[src/rtl/neuron_buffer_rotator.sv]
// Neuron buffer rotator: rotates NB neuron buffers between the read role
// (feeding the convolution unit) and the write role (receiving pool results
// and supplying partial sums). A rotation is requested at layer end and runs
// RUN -> DRAIN -> SWAP so that a pool word captured in the last RUN cycle
// still lands in the outgoing write buffer before the roles move on.
module neuron_buffer_rotator #(
   parameter  int depth = 2,
   parameter  int A     = 7,
   parameter  int W     = 16,
   parameter  int NB    = 2,
   localparam int D     = 1 << depth,
   localparam int S     = (NB > 2) ? $clog2(NB) : 1
) (
   input  logic              CLK,
   input  logic              RST,
   input  logic              swapReq,
   output logic              swapAck,
   output logic              poolReady,
   output logic [S-1:0]      rdSel,
   output logic [S-1:0]      wrSel,
   output logic [7:0]        layerCount,
   input  logic [A-1:0]      readBuffAddress,
   input  logic [A-1:0]      writeBuffAddress,
   output logic [NB*A-1:0]   bufAddress,
   output logic [NB-1:0]     bufWE,
   output logic [NB*W*D-1:0] toBufIn,
   input  logic [NB*W*D-1:0] fromBuf,
   input  logic [W*D-1:0]    fromPoolUnitOut,
   input  logic              poolValid,
   output logic [W*D-1:0]    toConvUnitNBuffIn,
   output logic [W*D-1:0]    toConvUnitPartialSum
);

   localparam int WD = W * D;

   typedef enum logic [1:0] {
      RUN   = 2'd0,
      DRAIN = 2'd1,
      SWAP  = 2'd2
   } stateType;

   stateType       state;
   logic           wrPending;
   logic [A-1:0]   wrAddress;
   logic [WD-1:0]  wrData;
   logic           writeFire;
   logic           capture;
   logic [WD-1:0]  rdWord;
   logic [WD-1:0]  wrWord;

   // Pool words are only accepted while running and never while reset is held.
   assign poolReady = (state == RUN) && !RST;
   assign capture   = poolValid && poolReady;

   // A pending write is dropped in the cycle reset arrives, so an aborted
   // rotation never commits its last pool word.
   assign writeFire = wrPending && !RST;

   // Rotation sequencer: owns the buffer roles, layer counter and ack pulse.
   // NOTE: sequential state uses non-blocking assignments so every register
   // samples pre-edge values and the order of statements does not matter.
   always_ff @(posedge CLK) begin
      if (RST) begin
         state      <= RUN;
         rdSel      <= '0;
         wrSel      <= S'(1);
         layerCount <= '0;
         swapAck    <= 1'b0;
      end else begin
         unique case (state)
            RUN: begin
               swapAck <= 1'b0;
               if (swapReq) begin
                  state <= DRAIN;
               end
            end
            DRAIN: begin
               // The captured word is written this cycle; ack shows during SWAP.
               state   <= SWAP;
               swapAck <= 1'b1;
            end
            SWAP: begin
               state      <= RUN;
               swapAck    <= 1'b0;
               rdSel      <= wrSel;
               wrSel      <= (wrSel == S'(NB - 1)) ? '0 : wrSel + S'(1);
               layerCount <= layerCount + 8'd1;
            end
            default: begin
               state   <= RUN;
               swapAck <= 1'b0;
            end
         endcase
      end
   end

   // One-entry write register: holds a pool word for exactly one cycle.
   always_ff @(posedge CLK) begin
      if (RST) begin
         wrPending <= 1'b0;
         wrAddress <= '0;
         wrData    <= '0;
      end else begin
         wrPending <= capture;
         if (capture) begin
            wrAddress <= writeBuffAddress;
            wrData    <= fromPoolUnitOut;
         end
      end
   end

   // Select the read-buffer and write-buffer words out of the flat bus.
   // NOTE: every variable gets a default first so no latch is inferred.
   always_comb begin
      rdWord = '0;
      wrWord = '0;
      for (int i = 0; i < NB; i++) begin
         if (S'(i) == rdSel) begin
            rdWord = fromBuf[i*WD +: WD];
         end
         if (S'(i) == wrSel) begin
            wrWord = fromBuf[i*WD +: WD];
         end
      end
   end

   // Registered conv-unit feeds: input activations and partial sums.
   always_ff @(posedge CLK) begin
      if (RST) begin
         toConvUnitNBuffIn    <= '0;
         toConvUnitPartialSum <= '0;
      end else begin
         toConvUnitNBuffIn    <= rdWord;
         toConvUnitPartialSum <= wrWord;
      end
   end

   // Route addresses, write enables and write data to each buffer by role;
   // buffers holding neither role see all zeros.
   always_comb begin
      bufAddress = '0;
      bufWE      = '0;
      toBufIn    = '0;
      for (int i = 0; i < NB; i++) begin
         if (S'(i) == rdSel) begin
            bufAddress[i*A +: A] = readBuffAddress;
         end else if (S'(i) == wrSel) begin
            bufAddress[i*A +: A] = writeFire ? wrAddress : writeBuffAddress;
            bufWE[i]             = writeFire;
            toBufIn[i*WD +: WD]  = writeFire ? wrData : '0;
         end
      end
   end

endmodule

[config.mk]
export PLATFORM = ihp-sg13g2
export DESIGN_NAME = neuron_buffer_rotator
export DESIGN_NICKNAME = d
export VERILOG_FILES = /design/src/rtl/neuron_buffer_rotator.sv
export SDC_FILE = /design/constraint.sdc
export NUM_CORES = 1
export LEC_CHECK = 0
export BUFFER_PORTS_ARGS = -buffer_cell sg13g2_buf_4
export CAP_MARGIN = 20
export CORE_ASPECT_RATIO = 2
export CORE_MARGIN = 20
export CORE_UTILIZATION = 51
export CTS_BUF_LIST = sg13g2_buf_4 sg13g2_buf_8
export DETAILED_ROUTE_END_ITERATION = 12
export GPL_TIMING_DRIVEN = 0
export PLACE_DENSITY = 0.84
export RECOVER_POWER = 50
export SLEW_MARGIN = 20
export SYNTH_ARGS = -nofsm -noshare
export SYNTH_HDL_FRONTEND = slang
export SYNTH_SLANG_ARGS = --single-unit
[constraint.sdc]
create_clock -name CLK -period 1.1 [get_ports CLK]
set_clock_uncertainty 0.15 [all_clocks]
set_input_delay 0.11 -clock CLK [delete_from_list [all_inputs] [get_ports CLK]]
set_output_delay 0.11 -clock CLK [all_outputs]
set_load 0.005 [all_outputs]
Word level (Yosys, flattened, before mapping)

Cells that the tools add are included.

Register bits after elaboration: 213
Word-level logic and storage cells: 40

Add/subtract/negate cells: 2
Eq/ne operators: 3
Multiplexer cells: 20
Reduce and logical (&&, ||, !) cells: 5

Operators with widths:

| operator              | count |
|---|---|
| $mux W64              | 7 |
| $mux W7               | 5 |
| $add A8 B1 Y8 const B | 1 |
| $mux W1               | 6 |
| $pmux W2 S2           | 1 |
| $logic_and A1 B1 Y1   | 3 |
| $eq A2 B1 Y1 const B  | 1 |
| $eq A2 B2 Y1 const B  | 1 |
| $logic_not A2 Y1      | 1 |
| $mux W2               | 1 |
| $ne A2 B2 Y1 const B  | 1 |
| $add A1 B1 Y1 const B | 1 |
| $logic_not A1 Y1      | 1 |

Depth between registers and ports, before layout

Gate-level depths: netlist of run 1.

Word-level depth: 5
Gate-level depth with buffers: 8

Least setup slack after synthesis of run 1

Ideal clock, no wire load.

Path type: reg2out
Start: reg rdSel
End: out toBufIn[100]
Arrival time: 0.779 ns
Path slack: 0.061 ns
Stages on the path, launching flop included: 8
Buffers on the path: 4
Cell sequence: dfrbpq_1 -> buf_8 -> nand2b_1 -> buf_2 -> nor2_2 -> buf_8 -> buf_8 -> and2_1

Longest elaborated chain between the ends: 1

Ends and longest elaborated chain:

| what                   | line | text |
|---|---|---|
| start, declared        | 19   | `output logic [S-1:0] rdSel,` |
| start signal, assigned | 85   | `rdSel <= wrSel;` |
| $mux W64               | 145  | `if (S'(i) == rdSel) begin` |
| end, declared          | 26   | `output logic [NB*W*D-1:0] toBufIn,` |

Every way passes these cells.

Final worst setup path of run 1

Start: reg wrSel
End: out toBufIn[50]

Longest elaborated chain between the ends: 2

Ends and longest elaborated chain:

| what                   | line | text |
|---|---|---|
| start, declared        | 20   | `output logic [S-1:0] wrSel,` |
| start signal, assigned | 86   | `wrSel <= (wrSel == S'(NB - 1)) ? '0 : wrSel + S'(1);` |
| $mux W64               | 147  | `end else if (S'(i) == wrSel) begin` |
| $mux W64               | 145  |  |

Every way passes these cells.

==> impl_metrics.ini, run 1 <==
[run_status]
status = complete, but fails checks
failed_checks = setup timing

[timing]
tightest_slew_ns = 0.308
finalCritPeriodShare = 1.58
fmax_mhz = 575
finalSetupViolCount = 352
hold_ws_ns = 0.0663
fin_ws_ns = -0.640
period_needed_ns = 1.74
timing_hold_violations_final = 0
rsz0062_at_grt = yes
slew_headroom = 0.877
drv_fanout = 0
drv_slew = 0

[global_routing]
grtUsageTotal = 0.193
grt_pass1_wl_um = 117000
grt_antenna_before_repair = 0
grt_pass1_vias = 13010
grt_max_degree = 11
grt_overflow = 0

[worst_setup_path]
path_delay_family = buffers and inverters
cp-start-kind = flop
critPathKind = reg -> out
path_cells = buf_4 -> nand2b_1 -> buf_8 -> nor2_2 -> buf_8 -> buf_16 -> buf_16 -> buf_16 -> and2_1 -> buf_4
crit_path_frequent_cell = buf_16
worstPathMaxFanout = 8
worstPathArrival_ns = 1.48
cp.required_ns = 0.84
cp_slowest_cell = dfrbpq_2
critPathMaxStageDelay_ns = 0.19
cp.buffers_inverters = 7
end_kind = output pin

[clocking]
numCtsBuffers = 32
cts_tree = done
clk_pin_slew_ns = 0.03
root_buffer = buf_8
clockBufferDepth = 3
clk_latency_ns = 0.28
cts.sinks = 213
htree_levels = 2

[placed_design]
dp.cells = 1902
preCtsSetupSlack_ns = -1.19
place.gp.congestion = 0.620
hpwlAfterDp_um = 50100
io_buffers = 492

[synth]
synth.top_cell.area_share = 0.541
yosysUniqueCellTypes = 30
ys.flop_type = dfrbpq_1
yosys_warnings = 1
netlist_area_um2 = 19300
synth_area_leaders = dfrbpq_1 54%, nand2_1 7.9%, a21oi_1 6.5%, nand2b_1 6.5%, and2_1 6.4%
netlist_instances = 1116
yosysSeqAreaShare = 0.541
yosys.area.top_type = dfrbpq_1
ys_ff_latch = 213
avgSynthCellArea_um2 = 17.3

[pwr]
power.total_mw = 19.0
ir_worst_vdd_mv = 15.1
p_leak_nw = 653
power_density_nw_per_um2 = 530

[detailed_routing]
drtIter0Drc = 1922
dr.pass1.iters = 6
routed_wl_um = 100000
dr_total_vias = 14816
drt.antenna.violating_nets = 0
drc = 0
wl_per_cell_um = 45.7
via_per_inst = 6.76

[floorplan]
io-pin-count = 494
initial_utilization = 0.516
core.rowCount = 72
die_h_um = 315
n_tap_cell = 0
core_um2 = 37400
die_x_um = 177
dieArea_um2 = 55900

[run]
drv_cap = 0

[cells_and_area]
area_delta_synth_final_pct = 85.9
final_cells = 2193
drive_gt1_frac = 0.397
diodes = 0
fin_nets = 2403

[hold_path]
hold_path_class = in -> reg
==> state kept, by name (all words and copies together), names as in the netlist <==
name and cells:
wrData 64, rdSel 1, layerCount 8, toConvUnitPartialSum 64
state 2, wrSel 1, wrPending 1, wrAddress 7
toConvUnitNBuffIn 64, swapAck 1
==> per-layer routing <==
metal	vias up	global-route usage	routed length, um
Metal5	-	0	258
Metal4	55	0.0335	17900
Metal3	1721	0.264	38200
Metal2	7340	0.508	43800
Metal1	5700	-	-
==> synthesized netlist by cell type, types with 3 or more instances <==
master	instances
dfrbpq_1	213
nand2_2	70
buf_1	31
a21oi_1	139
o21ai_1	15
nor3_1	3
buf_4	10
inv_1	3
buf_16	7
buf_2	26
and2_1	137
nand2b_1	139
nand2_1	210
buf_8	14
nor2_1	7
xnor2_1	5
a21oi_2	69
==> cell type report <==
type | count | area [um2]
Fill cell | 500 | 1520
Inverter | 4 | 50.8
Sequential cell | 213 | 10400
Timing Repair Buffer | 837 | 13500
Buffer | 82 | 1520
Multi-Input combinational cell | 810 | 7980
Clock buffer | 34 | 802
Tie cell | 213 | 1550
==> worst reg2reg max path, stage by stage (launching register included) <==
cell      delay (ns)
dfrbpq_2        0.22
buf_16          0.09
buf_1           0.08
buf_8           0.08
buf_8           0.07
buf_8           0.07
buf_8           0.08
buf_16          0.08
buf_8           0.07
buf_8           0.09
nand2_2         0.07
a21oi_1         0.15
==> cell families after synthesis <==
family / synth area share
flops: 0.541
xor+xnor: 0.00527
compound gates: 0.125
other cells: 0.000377
buf+inv: 0.0677
simple gates: 0.260
==> where the power goes <==
group / switching, mW / internal (mW)
clock network: 2.31 / 2.29
logic: 1.53 / 1.76
registers: 0.174 / 10.9
total: 4.01 / 15.0
==> cell usage in the layout, fill, tap and decap left out, drive strengths merged, types with 15 or more instances in the layout <==
cell type,instances
buf,712
and2,137
nand2b,139
o21ai,15
dlygate4sd2,40
nand2,280
tiehi,213
a21oi,208
dfrbpq,213
dlygate4sd3,201
==> final timing paths <==
check | endpoint | start | cells past startpoint | slack, ns
worst min register to register | wrAddress[3] | wrAddress[3] | 2 | 0.18
worst max register to register | toConvUnitNBuffIn[28] | rdSel | 11 | -0.36
worst min-delay path | wrAddress[4] | RST | 4 | 0.07
worst max-delay path | toBufIn[50] | wrSel | 10 | -0.64
==> timing repair <==
action	CTS	global route
pin swaps	49	45
setup buffers	44	28
endpoints found under the setup margin	339	349
hold buffers	201	0
resized for setup	254	169
hold endpoints to repair	202	0
==> through the flow <==
step	setup TNS (ns)	area, um2	util
after floorplan	0	20800	-
after global placement	-16.09	28000	0.748
after detailed placement	-206.30	28600	0.764
after CTS	-81.18	34900	0.933
after global routing	-131.47	35800	0.959
final	-115.87	35800	0.959
Power figures use the tool's default switching activity.
==> inputs of run 2 (changes only) <==
Settings changed: ABC_AREA set to 1, CORE_UTILIZATION 51 to 49, PLACE_DENSITY 0.84 to 0.83.
==> run 2 against run 1 <==
Effect of this change: the flow now stops in 5_1_grt; area after synthesis decreased by 7.6%; synthesized cell count fell by 4.8%.
==> impl_metrics.ini, run 2 <==
[run_status]
status = stopped before the end
stop_error = [ERROR DPL-0038] Utilization greater than 100%, impossible to legalize
haltStage = 5_1_grt

[clocking]
root_buffer = buf_8
clockBufferDepth = 3
numCtsBuffers = 32
htree_levels = 2
cts.sinks = 213

[synth]
synth_xor_area_frac = 0
ys.flop_type = dfrbpq_1
synth_compound_area_frac = 0.215
yosysSeqAreaShare = 0.586
synth_area_leaders = dfrbpq_1 59%, o21ai_1 11%, a21oi_1 10%, inv_1 4.6%, nor2_1 3.6%
synth_simple_gate_area_frac = 0.0912
yosysUniqueCellTypes = 23
netlist_area_um2 = 17800
synth_comb_area_leader = compound AO/OA/AOI/OAI gates
yosys_warnings = 1
yosys.area.top_type = dfrbpq_1
synthMuxAreaShare = 0
synth.top_cell.area_share = 0.586
ys_ff_latch = 213
avgSynthCellArea_um2 = 16.8
netlist_instances = 1062
synthTopCellsByCount = 221 x o21ai_1, 213 x dfrbpq_1, 201 x a21oi_1, 149 x inv_1, 88 x nor2_1
yosysMostFrequentCell = o21ai_1

[floorplan]
core.rowCount = 70
die_h_um = 310
die_x_um = 175
initial_utilization = 0.501
io-pin-count = 494

[placed_design]
place.gp.congestion = 0.642
hpwlAfterDp_um = 49700
io_buffers = 493
dp.cells = 1848

[global_routing]
grt_max_degree = 11

[timing]
postGrtWorstEndpoint = toBufIn[26]
worst-ep-kind = output port
[run 2: cell types whose count changed after synthesis, moves of 66 or more]
cell	delta
nor2_1	+81
o21ai_1	+206
nand2_1	-185
and2_1	-133
nand2b_1	-139
a21oi_2	-69
nand2_2	-66
inv_1	+146
[run 2: timing repair]
item | in CTS
setup buffers | 46
resized for setup | 314
pin swaps | 32
endpoints found under the setup margin | 348
endpoints found under the hold margin | 202
hold buffers | 201
[run 2: cells by family after synthesis]
logic type	after synthesis
AO/OA/AOI/OAI	422
buffers and inverters	238
flip-flops	213
other	1
AND/OR/NAND/NOR	188
[run 2: through the flow]
| step | hold slack (ns) | cell area (um2) | setup WS (ns) | setup TNS, ns |
|---|---|---|---|---|
| floorplan | 0.0513 | 19400 | 0.0890 | 0 |
| global placement | 0.118 | 26500 | -0.221 | -29.47 |
| detailed placement | 0.121 | 27100 | -0.914 | -200.65 |
| CTS | -0.0221 | 34000 | -0.429 | -72.57 |
==> inputs of run 3 (changes only) <==
Settings changed: CORE_ASPECT_RATIO 2 to not set, CORE_UTILIZATION 49 to 40, CTS_BUF_LIST sg13g2_buf_4 sg13g2_buf_8 to not set, PLACE_DENSITY 0.83 to not set, PLACE_DENSITY_LB_ADDON set to 0.15.
==> run 3 against run 2 <==
Effect of this change: the flow now finishes, with violations (setup timing); area after synthesis is the same; synthesized cell count is the same.
==> impl_metrics.ini, run 3 <==
[run_status]
status = complete, but fails checks
failed_checks = setup timing

[synth]
synth_area_leaders = dfrbpq_1 59%, o21ai_1 11%, a21oi_1 10%, inv_1 4.6%, nor2_1 3.6%
yosys.area.top_type = dfrbpq_1
synth.top_cell.area_share = 0.586
ys.flop_type = dfrbpq_1
yosysUniqueCellTypes = 23
avgSynthCellArea_um2 = 16.8
synthTopCellsByCount = 221 x o21ai_1, 213 x dfrbpq_1, 201 x a21oi_1, 149 x inv_1, 88 x nor2_1
yosys_warnings = 1
netlist_area_um2 = 17800
yosysMostFrequentCell = o21ai_1
netlist_instances = 1062
ys_ff_latch = 213
yosysSeqAreaShare = 0.586

[cells_and_area]
fin_area_um2 = 36500
layout_commonest_cell = buf_4
area_delta_synth_final_pct = 105
final_util = 0.834
regArea_um2 = 10400
diodes = 0
drive_gt1_frac = 0.392
multi_input_area_um2 = 6130
final_cell_mix = 392 x buf_4, 221 x o21ai_1, 213 x tiehi, 209 x dfrbpq_1, 202 x dlygate4sd3_1
final_cells = 2158
n_fill_cell = 1283
fin_nets = 2368
top_regs = toConvUnitNBuffIn: 64 flops, toConvUnitPartialSum: 64 flops, wrData: 64 flops

[worst_setup_path]
endpoint = toBufIn[28]
r2r_setup_slack_ns = -0.27
r2r_end = wrData[61]
cp-start-kind = flop
worstPathArrival_ns = 1.37
cp.required_ns = 0.84
r2r.worst_path.cells = 9
r2r_start = state[0]
cp-startpoint = rdSel
end_kind = output pin
critPathKind = reg -> out
worstPathMaxFanout = 8

[timing]
rsz0062_at_grt = yes
fin_ws_ns = -0.528
timing_hold_violations_final = 0
drv_slew = 0
finalCritPeriodShare = 1.48
tightest_slew_ns = 0.260
slew_headroom = 0.896
period_needed_ns = 1.63
fmax_mhz = 614
finalSetupViolCount = 329
drv_fanout = 0

[global_routing]
metal2_usage = 0.354
grt_antenna_before_repair = 0
grtUsagemetal3 = 0.211
grtUsageTotal = 0.140
grt_pass1_wl_um = 98300
grt-busiest-layer = Metal2
grt_overflow = 0
use_metal4 = 0.00919
grt_max_degree = 9
grt_pass1_vias = 11647

[floorplan]
dieArea_um2 = 63000
core_um2 = 43800
die_x_um = 251
io-pin-count = 494
die_h_um = 251
n_tap_cell = 0
initial_utilization = 0.407
core.rowCount = 55

[clocking]
htree_levels = 2
cts_tree = done
cts.sinks = 213
clk_pin_slew_ns = 0.03
clk_latency_ns = 0.30
clockBufferDepth = 3
root_buffer = buf_8
numCtsBuffers = 32

[detailed_routing]
wl_per_cell_um = 36.1
drtIter0Drc = 1077
via_per_inst = 5.71
drc = 0
dr.pass1.iters = 5
drt.antenna.violating_nets = 0
routed_wl_um = 77800
dr_total_vias = 12328

[pwr]
power.total_mw = 20.9
ir_worst_vdd_mv = 21.7
power_density_nw_per_um2 = 571
p_leak_nw = 963

[placed_design]
preCtsSetupSlack_ns = -0.951
place.gp.congestion = 0.628
io_buffers = 493
hpwlAfterDp_um = 48800
dp.cells = 1850
place_area_um2 = 27100

[hold_path]
hold_path_class = in -> reg

[run]
drv_cap = 0
==> run 3: layout make-up <==
class / instances / share of cell area
Buffer: 78 / 0.0529
Clock buffer: 34 / 0.0386
Inverter: 154 / 0.0243
Multi-Input combinational cell: 610 / 0.168
Sequential cell: 213 / 0.286
Tie cell: 213 / 0.0423
Timing Repair Buffer: 856 / 0.388
==> run 3: cells by family (layout without fill, tap and decap cells) <==
kind of cell,Yosys count,count (layout),synth area share
other cells,1,213,0.000407
buf+inv,238,1122,0.108
compound gates,422,422,0.215
simple gates,188,188,0.0912
flops,213,213,0.586
==> run 3: worst min path at each step <==
stage / endpoint / depth (start not counted) / start
2_1_floorplan: state[0] / 1 / swapReq
3_3_place_gp: state[0] / 2 / swapReq
3_5_place_dp: state[0] / 2 / swapReq
4_1_cts: state[0] / 3 / RST
5_1_grt: wrData[39] / 6 / RST
6_report: wrData[39] / 6 / RST
==> run 3: repair_timing <==
item / CTS / global route
hold buffers: 201 / 1
setup endpoints to repair: 347 / 345
resized for setup: 286 / 281
setup buffers: 34 / 47
cloned: 0 / 0
endpoints found under the hold margin: 202 / 1
pin swaps: 26 / 43
==> run 3: metal layers <==
metal	wire (um)	share of wire
Metal4	5810	0.075
Metal5	49	0.00063
Metal3	31900	0.41
Metal2	40100	0.52
==> run 3: critical path, stage by stage, from the launching register on <==
cell and delay, ns:
dfrbpq_2 0.21, buf_16 0.08, inv_8 0.02, nor2_2 0.09, nand2_2 0.10, buf_8 0.10
buf_16 0.09, buf_16 0.08, buf_16 0.08, nor2_2 0.11, buf_8 0.10
==> run 3: per-stage QoR <==
| step | setup TNS [ns] | hold slack [ns] |
|---|---|---|
| finish | -89.72 | 0.0421 |
| global placement | -28.60 | 0.120 |
| CTS | -92.25 | -0.131 |
| floorplan | 0 | 0.0513 |
| global route | -110.87 | 0.0294 |
| detailed placement | -181.69 | 0.120 |
==> run 3: where the power goes <==
part           internal [mW]  switching [mW]
clock network           4.08            2.38
logic                   1.82            1.45
registers               11.0           0.103
total                   16.9            3.93
==> inputs of run 4 (changes only) <==
Settings changed: SETUP_SLACK_MARGIN set to 0.5.
Clock period 1.1 ns to 1.4 ns, I/O delays scaled along.
==> run 4 against run 3 <==
Effect of this change: the flow still finishes with violations (setup timing); first-iteration DRC count decreased by 26%; global-route usage decreased by 0.16 points; non-clock buffer count decreased by 33; clock-buffer cell count unchanged; combinational power decreased by 28%; core utilization decreased by 3.2 points; clock power decreased by 22%; sequential cell count unchanged; sequential power decreased by 21%; critical endpoint is now toConvUnitPartialSum[21]; largest cell class unchanged; largest power group unchanged; highest routed layer unchanged.
==> impl_metrics.ini, run 4 (synthesis results as in run 3) <==
[cells_and_area]
area_delta_synth_final_pct = 97.1
fin_nets = 2335
layout_commonest_cell = buf_4
n_fill_cell = 1473
drive_gt1_frac = 0.345
diodes = 0
regArea_um2 = 10400
multi_input_area_um2 = 6000
top_regs = toConvUnitNBuffIn: 64 flops, toConvUnitPartialSum: 64 flops, wrData: 64 flops
final_cell_mix = 349 x buf_4, 221 x o21ai_1, 213 x tiehi, 210 x dfrbpq_1, 201 x dlygate4sd3_1

[timing]
tightest_slew_ns = 0.318
finalCritPeriodShare = 1.16
period_needed_ns = 1.63
timing_hold_violations_final = 0
slew_headroom = 0.873
rsz0062_at_grt = yes
finalSetupViolCount = 199
fin_ws_ns = -0.228
drv_slew = 0
hold_ws_ns = 0.0454
tns_ns = -25.39
drv_fanout = 0
fmax_mhz = 614

[pwr]
power_density_nw_per_um2 = 460
p_leak_nw = 996
ir_worst_vdd_mv = 6.64

[run]
drv_cap = 0

[clocking]
htree_levels = 2
clk_latency_ns = 0.31
clockBufferDepth = 3
clk_pin_slew_ns = 0.03
cts_tree = done
cts.sinks = 213
numCtsBuffers = 32
ctsHoldBuffers = 201
root_buffer = buf_8

[worst_setup_path]
r2r.worst_path.cells = 7
r2r_start = state[0]
end_kind = flop
cp.required_ns = 1.41
r2r_end = layerCount[7]
r2r_setup_slack_ns = 0.02
worstPathMaxFanout = 8
cp-start-kind = primary input
critPathKind = in -> reg
worstPathArrival_ns = 1.64

[hold_path]
hold_path_class = in -> reg
min_to = state[0]
whs_path_depth = 4
min_from = RST

[run_status]
failed_checks = setup timing
status = complete, but fails checks

[global_routing]
grt_antenna_before_repair = 0
grt_pass1_wl_um = 96600
grt_pass1_vias = 11447
grtUsageTotal = 0.138
grt_overflow = 0
grt_max_degree = 9

[detailed_routing]
drc = 0
dr_total_vias = 11559
via_per_inst = 5.44
dr.pass1.iters = 5
metal3_length_um = 30500
metal2Wirelength_um = 37600
routed_wl_um = 71200
wl_per_cell_um = 33.5
drtIter0Drc = 798
drt.antenna.violating_nets = 0
wl_metal4_um = 3110

[floorplan]
core_um2 = 43800
dieArea_um2 = 63000
die_x_um = 251
core.rowCount = 55
io-pin-count = 494
die_h_um = 251
n_tap_cell = 0
initial_utilization = 0.407

[placed_design]
hpwlAfterDp_um = 48600
io_buffers = 493
place.gp.congestion = 0.623
## run 4: worst max-delay path by stage
stage	from	end	slack [ns]	depth (start not counted)
after global routing	rdSel	toBufIn[30]	-0.33	11
after global placement	wrSel	toBufIn[82]	0.12	7
final	RST	toConvUnitPartialSum[21]	-0.23	10
after floorplan	rdSel	toBufIn[24]	0.38	7
after CTS	rdSel	toBufIn[40]	-0.23	11
after detailed placement	RST	toBufIn[119]	-0.85	13
## run 4: per-stage QoR
step | utilization | instances | setup WS [ns] | cell area, um2 | power, mW
after CTS | 0.797 | 2118 | -0.230 | 34900 | 16.0
after detailed placement | 0.641 | 1850 | -0.848 | 28100 | 10.5
after global routing | 0.802 | 2125 | -0.328 | 35100 | 16.5
after global placement | 0.628 | 1767 | 0.122 | 27500 | 10.4
after floorplan | - | 1274 | 0.375 | 20300 | 9.49
final | 0.802 | 2125 | -0.228 | 35100 | 16.2
## run 4: metal layers
metal,global-route usage,part of all wire
Metal2,0.353,0.53
Metal4,0.00216,0.044
Metal3,0.212,0.43
Metal5,0,0.00011
## run 4: power breakdown
group	switching [mW]	total, mW	internal (mW)
combinational	1.06	2.37	1.30
sequential	0.0679	8.74	8.67
clock	1.86	5.06	3.20
## run 4: timing repair
action / in CTS / in global routing
setup buffers: 33 / 7
gates resized for setup: 234 / 84
endpoints found under the hold margin: 202 / 1
endpoints found under the setup margin: 364 / 430
pin swaps: 27 / 18
## run 4: worst max-delay path, cell delays in order
cell     delay (ns)
buf_1          0.10
buf_16         0.09
buf_1          0.20
inv_8          0.05
buf_1          0.11
buf_1          0.28
buf_1          0.18
buf_1          0.23
o21ai_1        0.12
a21oi_1        0.14
## run 4: cell type report
class | instances | share of cell area
Clock buffer | 34 | 0.0402
Sequential cell | 213 | 0.297
Timing Repair Buffer | 817 | 0.367
Multi-Input combinational cell | 610 | 0.171
Tie cell | 213 | 0.0440
Inverter | 154 | 0.0254
Buffer | 84 | 0.0557
